## config.mk

```make
export PLATFORM = asap7
export DESIGN_NAME = serial_to_parallel
export DESIGN_NICKNAME = d
export VERILOG_FILES = /design/src/rtl/s2p_pkg.sv /design/src/rtl/s2p_bit_counter.sv /design/src/rtl/serial_to_parallel.sv
export SDC_FILE = /design/constraint.sdc
export NUM_CORES = 1
export LEC_CHECK = 0
export ABC_AREA = 1
export BUFFER_PORTS_ARGS = -buffer_cell BUFx2_ASAP7_75t_R
export CAP_MARGIN = 20
export CORE_MARGIN = 0.75
export CORE_UTILIZATION = 50
export CORNER = BC
export CTS_CLUSTER_DIAMETER = 20
export DETAILED_ROUTE_END_ITERATION = 16
export PLACE_DENSITY = 0.82
export SLEW_MARGIN = 20
export SYNTH_ARGS = -nofsm -noshare
export SYNTH_HDL_FRONTEND = slang
export SYNTH_SLANG_ARGS = --single-unit
```

## constraint.sdc

```tcl
# times in ps, capacitances in fF
create_clock -name clk -period 310 [get_ports clk]
set_input_delay 46.5 -clock clk [delete_from_list [all_inputs] [get_ports clk]]
set_output_delay 46.5 -clock clk [all_outputs]
set_load 2 [all_outputs]
```

## src/rtl/s2p_pkg.sv

```systemverilog
// -----------------------------------------------------------------------------
// s2p_pkg
// Shared definitions for the serial-to-parallel deserializer.
//   S2P_DATA_W_DEFAULT : default word width in bits
//   cnt_w(w)           : width of a counter that indexes the bits of a w-bit word
// -----------------------------------------------------------------------------
package s2p_pkg;

  localparam int S2P_DATA_W_DEFAULT = 32'sd64;

  // Bit-counter width for a w-bit word; w is at least 2, so the result is >= 1.
  function automatic int cnt_w(input int w);
    return $clog2(w);
  endfunction

endpackage

```

## src/rtl/s2p_bit_counter.sv

```systemverilog
// -----------------------------------------------------------------------------
// s2p_bit_counter
// Modulo-DATA_W bit counter with synchronous clear.
// Ports:
//   clk    in  1  clock, rising edge
//   rst_n  in  1  asynchronous active-low reset (count -> 0)
//   inc    in  1  advance the count by one (wraps from DATA_W-1 to 0)
//   clr    in  1  force the count to 0; has priority over inc
//   last   out 1  high while count == DATA_W-1
// -----------------------------------------------------------------------------
module s2p_bit_counter
  import s2p_pkg::*;
#(
  parameter int DATA_W = S2P_DATA_W_DEFAULT
) (
  input  logic clk,
  input  logic rst_n,
  input  logic inc,
  input  logic clr,
  output logic last
);

  localparam int            CW      = cnt_w(DATA_W);
  localparam logic [CW-1:0] CNT_MAX = CW'(DATA_W - 32'sd1);
  localparam logic [CW-1:0] CNT_ONE = CW'(32'd1);

  logic [CW-1:0] cnt_q;
  logic [CW-1:0] cnt_d;

  // Next-count logic: clear wins, otherwise wrap at the last bit of the word.
  always_comb begin
    cnt_d = cnt_q;
    if (clr) begin
      cnt_d = '0;
    end else if (inc) begin
      if (cnt_q == CNT_MAX) begin
        cnt_d = '0;
      end else begin
        cnt_d = cnt_q + CNT_ONE;
      end
    end else begin
      cnt_d = cnt_q;
    end
  end

  // Count register.
  always_ff @(posedge clk or negedge rst_n) begin
    if (!rst_n) begin
      cnt_q <= '0;
    end else begin
      cnt_q <= cnt_d;
    end
  end

  assign last = (cnt_q == CNT_MAX);

endmodule

```

## src/rtl/serial_to_parallel.sv

```systemverilog
// -----------------------------------------------------------------------------
// serial_to_parallel
// Deserializer: shifts one bit per clock from serial_in while enable is high
// and, after DATA_W bits, presents the assembled word on data_out together
// with a one-cycle data_valid strobe.
// Parameters:
//   DATA_W     word width (2..1024)
//   MSB_FIRST  1: first received bit ends in data_out[DATA_W-1]; 0: in data_out[0]
// Ports:
//   clk        in  1       clock, rising edge
//   rst_n      in  1       asynchronous active-low reset
//   serial_in  in  1       serial bit, sampled while enable=1
//   enable     in  1       1: capture this cycle; 0: idle, partial word dropped
//   data_out   out DATA_W  last completed word (registered, holds)
//   data_valid out 1       one-cycle pulse when data_out takes a new word
// -----------------------------------------------------------------------------
module serial_to_parallel
  import s2p_pkg::*;
#(
  parameter int DATA_W    = S2P_DATA_W_DEFAULT,
  parameter bit MSB_FIRST = 1'b1
) (
  input  logic              clk,
  input  logic              rst_n,
  input  logic              serial_in,
  input  logic              enable,
  output logic [DATA_W-1:0] data_out,
  output logic              data_valid
);

  logic [DATA_W-1:0] shift_q;
  logic [DATA_W-1:0] shift_d;
  logic [DATA_W-1:0] data_out_q;
  logic [DATA_W-1:0] data_out_d;
  logic              valid_q;
  logic              valid_d;
  logic              last_s;

  // Dropping enable clears the count so the next word restarts at bit 0.
  s2p_bit_counter #(
    .DATA_W (DATA_W)
  ) u_bit_counter (
    .clk   (clk),
    .rst_n (rst_n),
    .inc   (enable),
    .clr   (~enable),
    .last  (last_s)
  );

  // Shift-register next state; holds (ignoring serial_in) while idle.
  always_comb begin
    shift_d = shift_q;
    if (enable) begin
      if (MSB_FIRST) begin
        shift_d = {shift_q[DATA_W-2:0], serial_in};
      end else begin
        shift_d = {serial_in, shift_q[DATA_W-1:1]};
      end
    end else begin
      shift_d = shift_q;
    end
  end

  // Output capture: the completed word includes the bit shifted in this cycle.
  always_comb begin
    data_out_d = data_out_q;
    valid_d    = 1'b0;
    if (enable && last_s) begin
      data_out_d = shift_d;
      valid_d    = 1'b1;
    end else begin
      data_out_d = data_out_q;
      valid_d    = 1'b0;
    end
  end

  // Shift, output and valid registers.
  always_ff @(posedge clk or negedge rst_n) begin
    if (!rst_n) begin
      shift_q    <= '0;
      data_out_q <= '0;
      valid_q    <= 1'b0;
    end else begin
      shift_q    <= shift_d;
      data_out_q <= data_out_d;
      valid_q    <= valid_d;
    end
  end

  assign data_out   = data_out_q;
  assign data_valid = valid_q;

endmodule

```

## asap7_excerpts/config.mk

```make
# Some lines of asap7/config.mk
# The design's config.mk overrides what is set with ?=.
export DONT_USE_CELLS          = *x1p*_ASAP7* *xp*_ASAP7*
export DONT_USE_CELLS          += SDF* ICG*
export IO_PLACER_H             ?= M4
export IO_PLACER_V             ?= M5
export PLACE_DENSITY ?= 0.60
export MIN_ROUTING_LAYER       ?= M2
export MIN_CLK_ROUTING_LAYER   ?= M4
export MAX_ROUTING_LAYER       ?= M7
```

## asap7_excerpts/tech.lef

```lef
# Some lines of asap7/lef/asap7_tech_1x_201209.lef
LAYER M2
  TYPE ROUTING ;
  DIRECTION HORIZONTAL ;
  WIDTH 0.018 ;
  PITCH 0.045 0.036 ;
END M2
LAYER M3
  TYPE ROUTING ;
  DIRECTION VERTICAL ;
  PITCH 0.036 ;
  WIDTH 0.018 ;
END M3
LAYER M4
  TYPE ROUTING ;
  DIRECTION HORIZONTAL ;
  PITCH 0.048 ;
  WIDTH 0.024 ;
END M4
LAYER M5
  TYPE ROUTING ;
  DIRECTION VERTICAL ;
  PITCH 0.048 ;
  WIDTH 0.024 ;
END M5
LAYER M6
  TYPE ROUTING ;
  DIRECTION HORIZONTAL ;
  PITCH 0.064 ;
  WIDTH 0.032 ;
END M6
LAYER M7
  TYPE ROUTING ;
  DIRECTION VERTICAL ;
  PITCH 0.064 ;
  WIDTH 0.032 ;
  TYPE ROUTING ;
  DIRECTION VERTICAL ;
END M7
# Some lines of asap7/lef/asap7sc7p5t_28_R_1x_220121a.lef
SITE asap7sc7p5t
  CLASS CORE ;
  SIZE 0.054 BY 0.270 ;
END asap7sc7p5t
```

## asap7_excerpts/setRC.tcl

```tcl
# Some lines of asap7/setRC.tcl
# kohm/um and fF/um, for estimates until the routed wires are extracted.
set_layer_rc -layer M2 -resistance 4.62311E-02 -capacitance 1.84542E-01
set_layer_rc -layer M3 -resistance 3.63251E-02 -capacitance 1.53955E-01
set_layer_rc -layer M4 -resistance 2.03083E-02 -capacitance 1.89434E-01
set_layer_rc -layer M5 -resistance 1.93005E-02 -capacitance 1.71593E-01
set_layer_rc -layer M6 -resistance 1.18619E-02 -capacitance 1.76146E-01
set_layer_rc -layer M7 -resistance 1.25311E-02 -capacitance 1.47030E-01
set_wire_rc -signal -resistance 3.23151E-02 -capacitance 1.73323E-01
set_wire_rc -clock -resistance 5.13971E-02 -capacitance 1.44549E-01
```

## asap7_excerpts/cells.lib

```liberty
/* Parts of the Liberty data used for synthesis and timing (excerpt, values as in the source). It
   holds, for a selection of cell families, the type with the most instances after synthesis of run
   1. It also covers part of the worst setup path after synthesis of run 1. Some of that path's arcs
   have their delay table, with only the index points near the path's slews and loads. The other
   tables are samples, cut to their first index points. All files have the units and conditions of
   the first. Everything else is left out. */
/* asap7/lib/NLDM/asap7sc7p5t_INVBUF_RVT_FF_nldm_220122.lib.gz */
library (asap7sc7p5t_INVBUF_RVT_FF_nldm_211120) {
  delay_model : table_lookup;
  capacitive_load_unit (1,ff);
  leakage_power_unit : "1pW";
  time_unit : "1ps";
  voltage_unit : "1V";
  nom_temperature : 0;
  nom_voltage : 0.77;
  operating_conditions (PVT_0P77V_0C) {
    process : 1;
    temperature : 0;
    voltage : 0.77;
  }
  lu_table_template (delay_template_7x7_x1) {
    variable_1 : input_net_transition;
    variable_2 : total_output_net_capacitance;
  }
  cell (BUFx12f_ASAP7_75t_R) {
    area : 0.26244;
    pin (Y) {
      direction : output;
      function : "A";
      max_capacitance : 368.64;
      timing () {
        related_pin : "A";
        timing_sense : positive_unate;
        timing_type : combinational;
        cell_rise (delay_template_7x7_x1) {
          index_1 ("5, 10, 20");
          index_2 ("5.76, 11.52, 23.04, 46.08");
          values ( \
            "11.7695, 13.6289, 16.8438, 22.693", \
            "13.2901, 15.1454, 18.3575, 24.2125", \
            "15.7783, 17.655, 20.8807, 26.7487" \
          );
        }
      }
    }
    pin (A) {
      direction : input;
      capacitance : 2.60175;
    }
  }
  cell (INVx1_ASAP7_75t_R) {
    area : 0.04374;
    leakage_power () {
      value : 32.6162;
    }
    pin (Y) {
      direction : output;
      function : "!A";
      max_capacitance : 46.08;
    }
    pin (A) {
      direction : input;
      capacitance : 0.683716;
    }
  }
}
/* asap7/lib/NLDM/asap7sc7p5t_OA_RVT_FF_nldm_211120.lib.gz */
library (asap7sc7p5t_OA_RVT_FF_nldm_211120) {
  lu_table_template (delay_template_7x7_x1) {
    variable_1 : input_net_transition;
    variable_2 : total_output_net_capacitance;
  }
  cell (OAI21x1_ASAP7_75t_R) {
    area : 0.11664;
    pin (Y) {
      direction : output;
      function : "(!A1 * !A2) + (!B)";
      max_capacitance : 46.08;
      timing () {
        related_pin : "A2";
        timing_sense : negative_unate;
        timing_type : combinational;
        cell_fall (delay_template_7x7_x1) {
          index_1 ("10, 20");
          index_2 ("0.72, 1.44");
          values ( \
            "7.03989, 8.62288", \
            "8.36556, 10.1542" \
          );
        }
      }
    }
    pin (A1) {
      direction : input;
      capacitance : 1.23921;
    }
    pin (A2) {
      direction : input;
      capacitance : 1.07892;
    }
    pin (B) {
      direction : input;
      capacitance : 1.37889;
    }
  }
}
/* asap7/lib/NLDM/asap7sc7p5t_SIMPLE_RVT_FF_nldm_211120.lib.gz */
library (asap7sc7p5t_SIMPLE_RVT_FF_nldm_250407) {
  lu_table_template (delay_template_7x7) {
    variable_1 : input_net_transition;
    variable_2 : total_output_net_capacitance;
  }
  cell (NAND2x1_ASAP7_75t_R) {
    area : 0.08748;
    cell_leakage_power : 73.0228;
    leakage_power () {
      value : 73.0228;
    }
    pin (Y) {
      direction : output;
      function : "(!A) + (!B)";
      max_capacitance : 46.08;
      timing () {
        related_pin : "A";
        timing_sense : negative_unate;
        timing_type : combinational;
        cell_rise (delay_template_7x7) {
          index_1 ("5, 10, 20");
          index_2 ("0.72, 1.44");
          values ( \
            "7.75494, 9.7572", \
            "9.39398, 11.4082", \
            "12.2943, 14.6909" \
          );
        }
      }
    }
    pin (A) {
      direction : input;
      capacitance : 1.07898;
    }
    pin (B) {
      direction : input;
      capacitance : 1.08055;
    }
  }
  cell (NAND2x2_ASAP7_75t_R) {
    area : 0.1458;
    pin (Y) {
      direction : output;
      function : "(!A) + (!B)";
      max_capacitance : 92.16;
      timing () {
        related_pin : "A";
        timing_sense : negative_unate;
        timing_type : combinational;
        cell_rise (delay_template_7x7) {
          index_1 ("10, 20");
          index_2 ("2.88, 5.76");
          values ( \
            "11.3785, 15.3199", \
            "14.6549, 18.7669" \
          );
        }
      }
    }
    pin (A) {
      direction : input;
      capacitance : 2.09909;
    }
    pin (B) {
      direction : input;
      capacitance : 2.22176;
    }
  }
  cell (NOR2x1_ASAP7_75t_R) {
    area : 0.08748;
    cell_leakage_power : 45.8729;
    leakage_power () {
      value : 45.8729;
    }
    pin (Y) {
      direction : output;
      function : "(!A * !B)";
      max_capacitance : 46.08;
    }
    pin (A) {
      direction : input;
      capacitance : 1.08944;
    }
    pin (B) {
      direction : input;
      capacitance : 1.10419;
    }
  }
  cell (NOR2x2_ASAP7_75t_R) {
    area : 0.1458;
    pin (Y) {
      direction : output;
      function : "(!A * !B)";
      max_capacitance : 92.16;
      timing () {
        related_pin : "B";
        timing_sense : negative_unate;
        timing_type : combinational;
        cell_fall (delay_template_7x7) {
          index_1 ("20, 40");
          index_2 ("1.44, 2.88, 5.76, 11.52");
          values ( \
            "8.93499, 11.553, 15.7468, 22.679", \
            "11.2469, 14.6501, 20.1329, 28.7236" \
          );
        }
      }
    }
    pin (A) {
      direction : input;
      capacitance : 2.10831;
    }
    pin (B) {
      direction : input;
      capacitance : 2.22658;
    }
  }
}
/* asap7/lib/NLDM/asap7sc7p5t_SEQ_RVT_FF_nldm_220123.lib */
library (asap7sc7p5t_SEQ_RVT_FF_nldm_220123) {
  lu_table_template (delay_template_7x7) {
    variable_1 : input_net_transition;
    variable_2 : total_output_net_capacitance;
  }
  power_lut_template (passive_power_template_7x1) {
    variable_1 : input_transition_time;
  }
  cell (DFFASRHQNx1_ASAP7_75t_R) {
    area : 0.37908;
    leakage_power () {
      value : 190.671;
    }
    pin (QN) {
      direction : output;
      function : "IQN";
      max_capacitance : 46.08;
      timing () {
        related_pin : "CLK";
        timing_sense : non_unate;
        timing_type : rising_edge;
        cell_rise (delay_template_7x7) {
          index_1 ("5, 10");
          index_2 ("1.44, 2.88, 5.76");
          values ( \
            "40.4758, 46.3054, 55.9834", \
            "42.001, 47.8334, 57.5094" \
          );
        }
      }
    }
    pin (CLK) {
      direction : input;
      capacitance : 0.503152;
      internal_power () {
        when : "(!D * !RESETN * !SETN * !QN)";
        rise_power (passive_power_template_7x1) {
          index_1 ("5, 10, 20");
          values ( \
            "0.3345, 0.32966, 0.324972" \
          );
        }
      }
    }
    pin (D) {
      direction : input;
      capacitance : 0.623429;
    }
    pin (RESETN) {
      direction : input;
      capacitance : 0.802909;
    }
    pin (SETN) {
      direction : input;
      capacitance : 1.16446;
    }
    ff (IQN,IQNN) {
      clear : "!SETN";
      clocked_on : "CLK";
      next_state : "!D";
      preset : "!RESETN";
    }
  }
}
```

# Use of the excerpt's cells after synthesis of run 1
synth_cell_usage:
  columns: ["cell_type", "count", "area_um2"]
  rows:
  - ["DFFASRHQNx1", 134, 50.797]
  - ["INVx1", 131, 5.730]
  - ["NAND2x1", 67, 5.861]
  - ["NOR2x1", 67, 5.861]
  - ["OAI21x1", 65, 7.582]
  - ["BUFx12f", 6, 1.575]
  - ["NAND2x2", 2, 0.292]
  - ["NOR2x2", 2, 0.292]
  - ["other types (11)", 172, 19.639]
  - ["total", 646, 97.628]

# Cell delays on the worst setup path before layout of run 1
# Ideal clock, no wire load.
synth_launch:
  path_kind: "reg-to-reg"
  launch_clk_at_ps: 0.0
synth_path_arcs:
  columns: ["cell_type", "arc", "edge_in_out", "input_transition_ps", "fanout", "output_load_fF", "cell_delay_ps"]
  rows:
  - ["DFFASRHQNx1", "CLK -> QN", "rise -> rise", 0.0, 3, 3.88, 48.1]
  - ["NOR2x2", "B -> Y", "rise -> fall", 33.1, 2, 2.72, 13.2]
  - ["NAND2x2", "A -> Y", "fall -> rise", 15.9, 4, 4.93, 16.2]
  - ["NOR2x2", "B -> Y", "rise -> fall", 21.2, 3, 4.39, 14.0]
  - ["NAND2x2", "B -> Y", "fall -> rise", 20.8, 2, 3.30, 13.8]
  - ["BUFx12f", "A -> Y", "rise -> rise", 17.7, 10, 18.40, 19.0]
  - ["BUFx12f", "A -> Y", "rise -> rise", 14.6, 10, 10.78, 16.1]
  - ["OAI21x1", "A2 -> Y", "rise -> fall", 10.1, 1, 1.05, 7.8]
  - ["NAND2x1", "A -> Y", "fall -> rise", 13.1, 1, 0.62, 10.0]
synth_capture:
  arrival_time_ps: 158.2
  required_time_ps: 295.0
  path_slack_ps: 136.8

==> results of run 1 <==
-- critical path, cell delays in order --
cell     delay, ps
BUFx5           16
BUFx24          25
NAND3x1         77
NAND2x1         10
-- cells in the final DEF, fill, tap and decap left out --
cell         netlist  layout
NAND2x2            2       2
BUFx4              0       1
NAND3x1           64      64
NOR2x2             2       2
DFFASRHQNx1      134     134
BUFx12             0       6
NOR3x2             0       1
BUFx2             29      69
NOR2x1            67      67
OAI21x1           65      65
BUFx5              0       1
BUFx3              2       1
AND3x1             3       3
INVx1            131     130
BUFx6f             5       9
BUFx10             0      16
TIEHIx1            1     134
BUFx24             0       1
INVx3              0       3
AO21x1            64      64
OR2x2              1       1
AND2x2             1       1
NAND2x1           67      67
INVx4              0       2
BUFx8              0       2
-- metal layers --
layer  share of wire  track usage  up-vias
M1                 -            -     2211
M2              0.38        0.175     3233
M3              0.51        0.154      261
M4             0.086       0.0296       49
M5             0.024       0.0218        0
M6                 0            0        0
M7                 0            0        -
-- power groups by stage --
stage	clock (mW)	combinational (mW)	sequential [mW]
detailed placement	0	0.181	0.532
floorplan	0	0.157	0.528
finish	0.736	0.186	0.523
CTS	0.742	0.182	0.523
global placement	0	0.179	0.530
global route	0.764	0.195	0.526
-- stage by stage --
step	power, mW	cells
6_report	1.44	948
5_1_grt	1.49	948
4_1_cts	1.45	947
3_5_place_dp	0.713	916
3_3_place_gp	0.710	916
2_1_floorplan	0.685	779
-- sequential cells by signal, summed over array words and instances, names as in the netlist --
signal and count:
data_out 64, data_valid 1, shift_q 63, u_bit_counter.cnt_q 6
-- cell type report --
type | count | area share
clock buffer | 27 | 0.0461
inverter | 131 | 0.0504
multi-input combinational | 337 | 0.319
sequential | 134 | 0.444
timing repair buffer | 79 | 0.0598
clock inverter | 4 | 0.00281
tie | 134 | 0.0513
tap | 102 | 0.0260
-- cell families (layout without fill, tap and decap cells) --
family | count (synthesis) | in the layout | share of synthesized area
AOI/OAI and AO/OA | 129 | 129 | 0.135
buffers and inverters | 174 | 241 | 0.107
DFF | 134 | 134 | 0.520
other | 1 | 134 | 0.000448
and+or+nand+nor | 208 | 208 | 0.237
-- how the worst max path moves through the flow --
| stage | endpoint | slack [ps] |
|---|---|---|
| after floorplan | data_out[10] | 137 |
| after global placement | data_out[44] | 91 |
| after detailed placement | data_out[43] | 86 |
| after CTS | data_out[51] | 85 |
| after global routing | data_out[44] | 72 |
| final | data_out[10] | 34 |
-- repair_timing --
item	in CTS	in global routing
setup buffers	0	0
hold endpoints to repair	0	1
hold buffers	0	1
endpoints found under the setup margin	0	0
gates resized for setup	0	0
==> impl_metrics.ini, run 1 <==
[pwr]
p_int_mw = 1.02
cellPowerDensity_nw_per_um2 = 12600
seq_power_share = 0.362
p_sw_frac = 0.294
combPwrFrac = 0.129
p_leak_nw = 52.0
switching_power_mw = 0.425
pwr-share-clk = 0.510
peakVddDrop_mv = 4.48

[yosys]
ys_ff_latch = 134
ys_seq_area_frac = 0.520
synth_top_area_share = 0.520
syn_area_sq_um = 97.6
synth_common_cells = 134 x DFFASRHQNx1, 131 x INVx1, 67 x NAND2x1, 67 x NOR2x1, 65 x OAI21x1
async_flop_share = 1.00
netlist.top_cell.by_area = DFFASRHQNx1
synth.distinct_cells = 19
dominantRegCellSynth = DFFASRHQNx1
yosysWarnings = 1
yosysMostFrequentCell = DFFASRHQNx1
synth_area_leaders = DFFASRHQNx1 52%, NAND3x1 11%, OAI21x1 7.8%
syn-mean-instance-area_sq_um = 0.151
netlist_instances = 646

[detailed_routing]
wl_m4_um = 125
drtAntennaViolNets = 0
routed-via-count = 5754
wl_m3_um = 743
drc = 0
drtIter0Drc = 166
wl_m2_um = 549
wire_per_inst_um = 1.53
routed_via_density = 6.07
drtPass1Iterations = 4
wirelength_um = 1450

[worst_setup_path]
crit_type = in2reg
rr_worst_depth = 7
r2r_setup_slack_ps = 81
startpoint = enable
r2r-start = u_bit_counter.cnt_q[0]
rr_endpoint = data_out[43]
crit_path_max_fanout = 195
worstPathArrival_ps = 329
end_kind = flop
cp-start-kind = input port
cp_data_required_time_ps = 362

[job]
drv_cap = 0

[cells_and_area]
multiInputGateArea_sq_um = 36.5
nNetsFinal = 838
utilization = 0.596
postLayoutCellArea_sq_um = 114
antennaDiodeCount = 0
syn_to_final_growth_pct = 17.1
n_fill_cell = 949
drive_gt1_frac = 0.139
ff_latch_area_sq_um = 50.8

[die]
io_pins = 69
die_y_um = 15.5
start_util = 0.509
core_area_sq_um = 192
die_w_um = 15.5
dieArea_sq_um = 239
num_rows = 51

[run_status]
violations = max-slew violations
outcome = finished with violations

[timing]
finalHoldViolations = 0
rsz0062_at_grt = false
finalWorstSetupSlack_ps = 33.9
fin_tns_setup_ps = 0
drv_slew = 127
period_share = 0.891
max_freq_ghz = 3.62
max_slew_margin = -0.526
min_period_ps = 276
worstMarginPinSlew_ps = 488
holdWs_ps = 3.45
finClkSkew_ps = 5.55
final-setup-viol-count = 0

[clock_network]
clkSinkCount = 134
cts_tree = built
numCtsBuffers = 17
cts_htree_levels = 4
insertion_delay_ps = 63
cts-root-buf = BUFx4
cts.path.max_buffers = 2
path_clk_slew_ps = 11

[min_path]
hold_class = in2async

[grt]
grtUsageTotal = 0.0775
grt_pass1_wl_um = 2470
grt-ovfl-total = 0
grt_max_degree = 196
grt_pass1_vias = 5273

[place]
place.detailed.hpwl_um = 961
place_ws_ps = 86.5
io_buffers = 68
placed_area_sq_um = 109
gp_congestion = 0.528
Note: power is estimated with default switching activity, not from simulation.
==> inputs of run 2 (changes only) <==
- PLACE_DENSITY: 0.82 -> 0.78
==> run 2 against run 1 <==
The run now ends clean. Sequential power is essentially flat. Register-to-register slack worse by 2 ps. Worst setup slack better by 46 ps. Cell count is 0.32% higher. Global-route usage up 0.37 points. Combinational power decreased by 2%. Non-clock buffer count rose by 4. Clock skew down 2.3 ps. Clock power fell by 4.1%. Design area shrank 0.20%. Sequential share of layout area increased by 0.091 points. Critical path type is now reg2reg.
==> impl_metrics.ini, run 2 (synthesis results as in run 1) <==
[run_status]
outcome = finished, final reports clean

[timing]
max_freq_ghz = 4.35
max_slew_margin = 0.482
worstMarginPinSlew_ps = 166
drv_slew = 0
final-setup-viol-count = 0
fin_tns_setup_ps = 0
finClkSkew_ps = 3.28
finalHoldViolations = 0
period_share = 0.742
rsz0062_at_grt = false
min_period_ps = 230

[cells_and_area]
largest_register_ff_count = 64
nNetsFinal = 842
final_cell_mix = 134 x DFFASRHQNx1, 134 x TIEHIx1, 130 x INVx1
syn_to_final_growth_pct = 16.8
fin_cells = 951
drive_gt1_frac = 0.143
antennaDiodeCount = 0

[die]
dieArea_sq_um = 239
num_rows = 51
die_y_um = 15.5
io_pins = 69
core_area_sq_um = 192
die_w_um = 15.5
start_util = 0.509

[worst_setup_path]
cp-start-kind = flop
rr_endpoint = data_out[41]
worstPathArrival_ps = 275
rr_worst_depth = 7
end_kind = flop
cp_data_required_time_ps = 355
crit_type = reg2reg
r2r-start = u_bit_counter.cnt_q[0]
r2r_setup_slack_ps = 80
crit_path_max_fanout = 23

[pwr]
cellPowerDensity_nw_per_um2 = 12400
peakVddDrop_mv = 4.49
p_sw_frac = 0.300
seq_power_share = 0.370
combPwrFrac = 0.129
p_leak_nw = 51.7
switching_power_mw = 0.423
p_int_mw = 0.988
pwr-share-clk = 0.500

[clock_network]
cts_htree_levels = 4
clkSinkCount = 134
cts_tree = built
path_clk_slew_ps = 12
insertion_delay_ps = 61
numCtsBuffers = 17
cts-root-buf = BUFx4
cts.path.max_buffers = 2

[detailed_routing]
top_layer = M5
routed-via-count = 5750
drtIter0Drc = 179
drc = 0
drtPass1Iterations = 3
drtAntennaViolNets = 0
wire_per_inst_um = 1.57
wirelength_um = 1490
routed_via_density = 6.05
wl_m3_um = 776
wl_m4_um = 113
wl_m2_um = 552

[grt]
grt-ovfl-total = 0
grt_pass1_vias = 5454
grtUsageTotal = 0.0812
grt_pass1_wl_um = 2560
grt_max_degree = 86

[place]
io_buffers = 68
gp_congestion = 0.538
place.detailed.hpwl_um = 1010
dp.cells = 920

[job]
drv_cap = 0

[min_path]
hold_class = in2async
-- run 2: worst max path at each step --
stage | startpoint | end | cells after the start
after floorplan | u_bit_counter.cnt_q[0] | data_out[10] | 8
final | u_bit_counter.cnt_q[0] | data_out[41] | 7
after global routing | u_bit_counter.cnt_q[0] | data_out[44] | 7
after detailed placement | u_bit_counter.cnt_q[0] | data_out[6] | 7
after global placement | u_bit_counter.cnt_q[0] | data_out[7] | 7
after CTS | u_bit_counter.cnt_q[0] | data_out[39] | 7
-- run 2: metal layers --
metal,GRT usage,vias to the layer above
M2,0.177,3224
M4,0.0252,57
M7,0,-
M3,0.166,251
M1,-,2218
M6,0,0
M5,0.0307,0
-- run 2: power by group through the flow --
| stage | Sequential [mW] | Clock, mW | Combinational [mW] |
|---|---|---|---|
| floorplan | 0.528 | 0 | 0.157 |
| global placement | 0.530 | 0 | 0.179 |
| detailed placement | 0.532 | 0 | 0.180 |
| CTS | 0.523 | 0.714 | 0.181 |
| global route | 0.525 | 0.736 | 0.194 |
| finish | 0.522 | 0.706 | 0.182 |
-- run 2: stage by stage --
| step | utilization | power (mW) | hold slack (ps) | instance area [sq um] | setup WS [ps] |
|---|---|---|---|---|---|
| after floorplan | - | 0.685 | 29.6 | 103 | 137 |
| after global placement | 0.566 | 0.709 | 45.1 | 109 | 93.5 |
| after detailed placement | 0.566 | 0.712 | 45.2 | 109 | 87.3 |
| after CTS | 0.594 | 1.42 | 1.30 | 114 | 84.7 |
| after global routing | 0.595 | 1.46 | 0.990 | 114 | 74.7 |
| final | 0.595 | 1.41 | 0.742 | 114 | 79.9 |
-- run 2: cell type report --
type | instances | area [sq um]
fill | 974 | 77.8
sequential | 134 | 50.8
multi-input combinational | 337 | 36.5
timing repair buffer | 83 | 6.84
tie | 134 | 5.86
inverter | 131 | 5.76
clock buffer | 25 | 4.94
tap | 102 | 2.97
clock inverter | 5 | 0.408
-- run 2: critical path, stage by stage (launching register included) --
cell and delay [ps]:
DFFASRHQNx1 52, NOR2x2 14, NAND2x2 19, NOR2x2 16, NAND2x2 40, BUFx6f 33
OAI21x1 12, NAND2x1 11
-- run 2: repair_timing --
| item | 4_1_cts | 5_1_grt |
|---|---|---|
| hold buffers | 0 | 1 |
| resized for setup | 0 | 0 |
| setup endpoints to repair | 0 | 0 |
| endpoints found under the hold margin | 0 | 1 |
| setup buffers | 0 | 0 |
==> inputs of run 3 (changes only) <==
- PLACE_DENSITY: 0.78 -> 0.8
- clock period: 310 -> 210 ps (I/O delays scaled with it)
==> run 3 against run 2 <==
Critical endpoint is now data_out[4]. Count of clock-buffer cells in the layout fell by 1. Non-clock buffer count up 12. Clock power grew 50%. Sequential power increased by 48%. Clock skew down 0.094 ps. Combinational power grew 52%. Hold slack improved by 0.11 ps.
==> impl_metrics.ini, run 3 (synthesis results as in run 1) <==
[clock_network]
insertion_delay_ps = 61
post-cts-setup-buffer-count = 0
clkSinkCount = 134
cts_resized = 0
cts-root-buf = BUFx4
cts.path.max_buffers = 2
cts_tree = built
hold_buffers = 4
numCtsBuffers = 17
path_clk_slew_ps = 12
cts_htree_levels = 4

[timing]
worstMarginPinSlew_ps = 98.8
holdWs_ps = 0.850
max_freq_ghz = 5.14
final-setup-viol-count = 0
period_share = 0.927
max_slew_margin = 0.691
drv_slew = 0
fin_tns_setup_ps = 0
min_period_ps = 195
finClkSkew_ps = 3.19
rsz0062_at_grt = false
finalHoldViolations = 0

[detailed_routing]
drc = 0
routed_via_density = 6.02
routed-via-count = 5807
wirelength_um = 1490
drtIter0Drc = 175
drtAntennaViolNets = 0
wire_per_inst_um = 1.55
drtPass1Iterations = 4

[die]
dieArea_sq_um = 239
num_rows = 51
io_pins = 69
start_util = 0.509
die_y_um = 15.5
die_w_um = 15.5
core_area_sq_um = 192

[place]
io_buffers = 68
gp_congestion = 0.541
place.detailed.hpwl_um = 1040

[grt]
grt_pass1_wl_um = 2580
grt_pass1_vias = 5595
grtUsageTotal = 0.0816
grt_max_degree = 54
grt-ovfl-total = 0

[run_status]
outcome = finished, final reports clean

[job]
drv_cap = 0

[pwr]
p_leak_nw = 52.6
cellPowerDensity_nw_per_um2 = 18300
peakVddDrop_mv = 6.33

[min_path]
hold_class = in2async

[worst_setup_path]
crit_type = reg2reg
startpoint = u_bit_counter.cnt_q[0]
crit_path_max_fanout = 19
cp-start-kind = flop
cp_data_required_time_ps = 256
worstPathArrival_ps = 240
r2r-start = u_bit_counter.cnt_q[0]
end_kind = flop

[cells_and_area]
syn_to_final_growth_pct = 18.1
largest_register_ff_count = 64
final_cell_mix = 134 x DFFASRHQNx1, 134 x TIEHIx1, 130 x INVx1
drive_gt1_frac = 0.156
antennaDiodeCount = 0
nNetsFinal = 854
## run 3: cell types whose count changed in the layout (fill, tap and decap cells not counted), sizes merged
cell | previous run | this run
INV | 136 | 139
BUF | 108 | 119
## run 3: final timing paths
kind / end / depth (start not counted) / slack [ps]
min in group clk: data_out[37] / 3 / 6
worst max-delay path: data_out[4] / 7 / 15
worst min-delay path: data_out[2] / 3 / 0.8
worst min register to register: data_out[26] / 3 / 45
max in group asynchronous: data_out[44] / 3 / 181
worst max register to register: data_out[4] / 7 / 15
## run 3: per-layer routing
| layer | vias up | wire, um | GRT usage |
|---|---|---|---|
| M7 | - | 0 | 0 |
| M4 | 53 | 134 | 0.0280 |
| M1 | 2245 | - | - |
| M6 | 0 | 0 | 0 |
| M5 | 0 | 45 | 0.0268 |
| M2 | 3233 | 544 | 0.178 |
| M3 | 276 | 768 | 0.168 |
## run 3: cell type report
| class | instances | area, sq um |
|---|---|---|
| repair buffers | 95 | 7.90 |
| clock inverters | 8 | 0.700 |
| tie cells | 134 | 5.86 |
| well taps | 102 | 2.97 |
| inverters | 131 | 5.76 |
| multi-input cells | 337 | 36.5 |
| flip-flops and latches | 134 | 50.8 |
| clock buffers | 24 | 4.78 |
| fillers | 979 | 76.6 |
## run 3: worst max-delay path: stages (launching register included)
cell and delay, ps:
DFFASRHQNx1 52, NOR2x2 14, NAND2x2 19, NOR2x2 15, NAND2x2 15, BUFx3 34
OAI21x1 13, NAND2x1 11
## run 3: where the power goes
part           switching (mW)  total (mW)  internal (mW)
clock                   0.400        1.06          0.658
combinational           0.188       0.276         0.0877
sequential             0.0589       0.771          0.712
total                   0.648        2.11           1.46
## run 3: metrics by stage
stage,util,area [sq um],std cells,setup slack [ps],power (mW)
2_1_floorplan,-,103,779,36.8,1.01
3_3_place_gp,0.571,109,929,23.4,1.05
3_5_place_dp,0.571,109,929,20.7,1.06
4_1_cts,0.601,115,965,17.9,2.12
5_1_grt,0.601,115,965,8.37,2.17
6_report,0.601,115,965,15.4,2.11
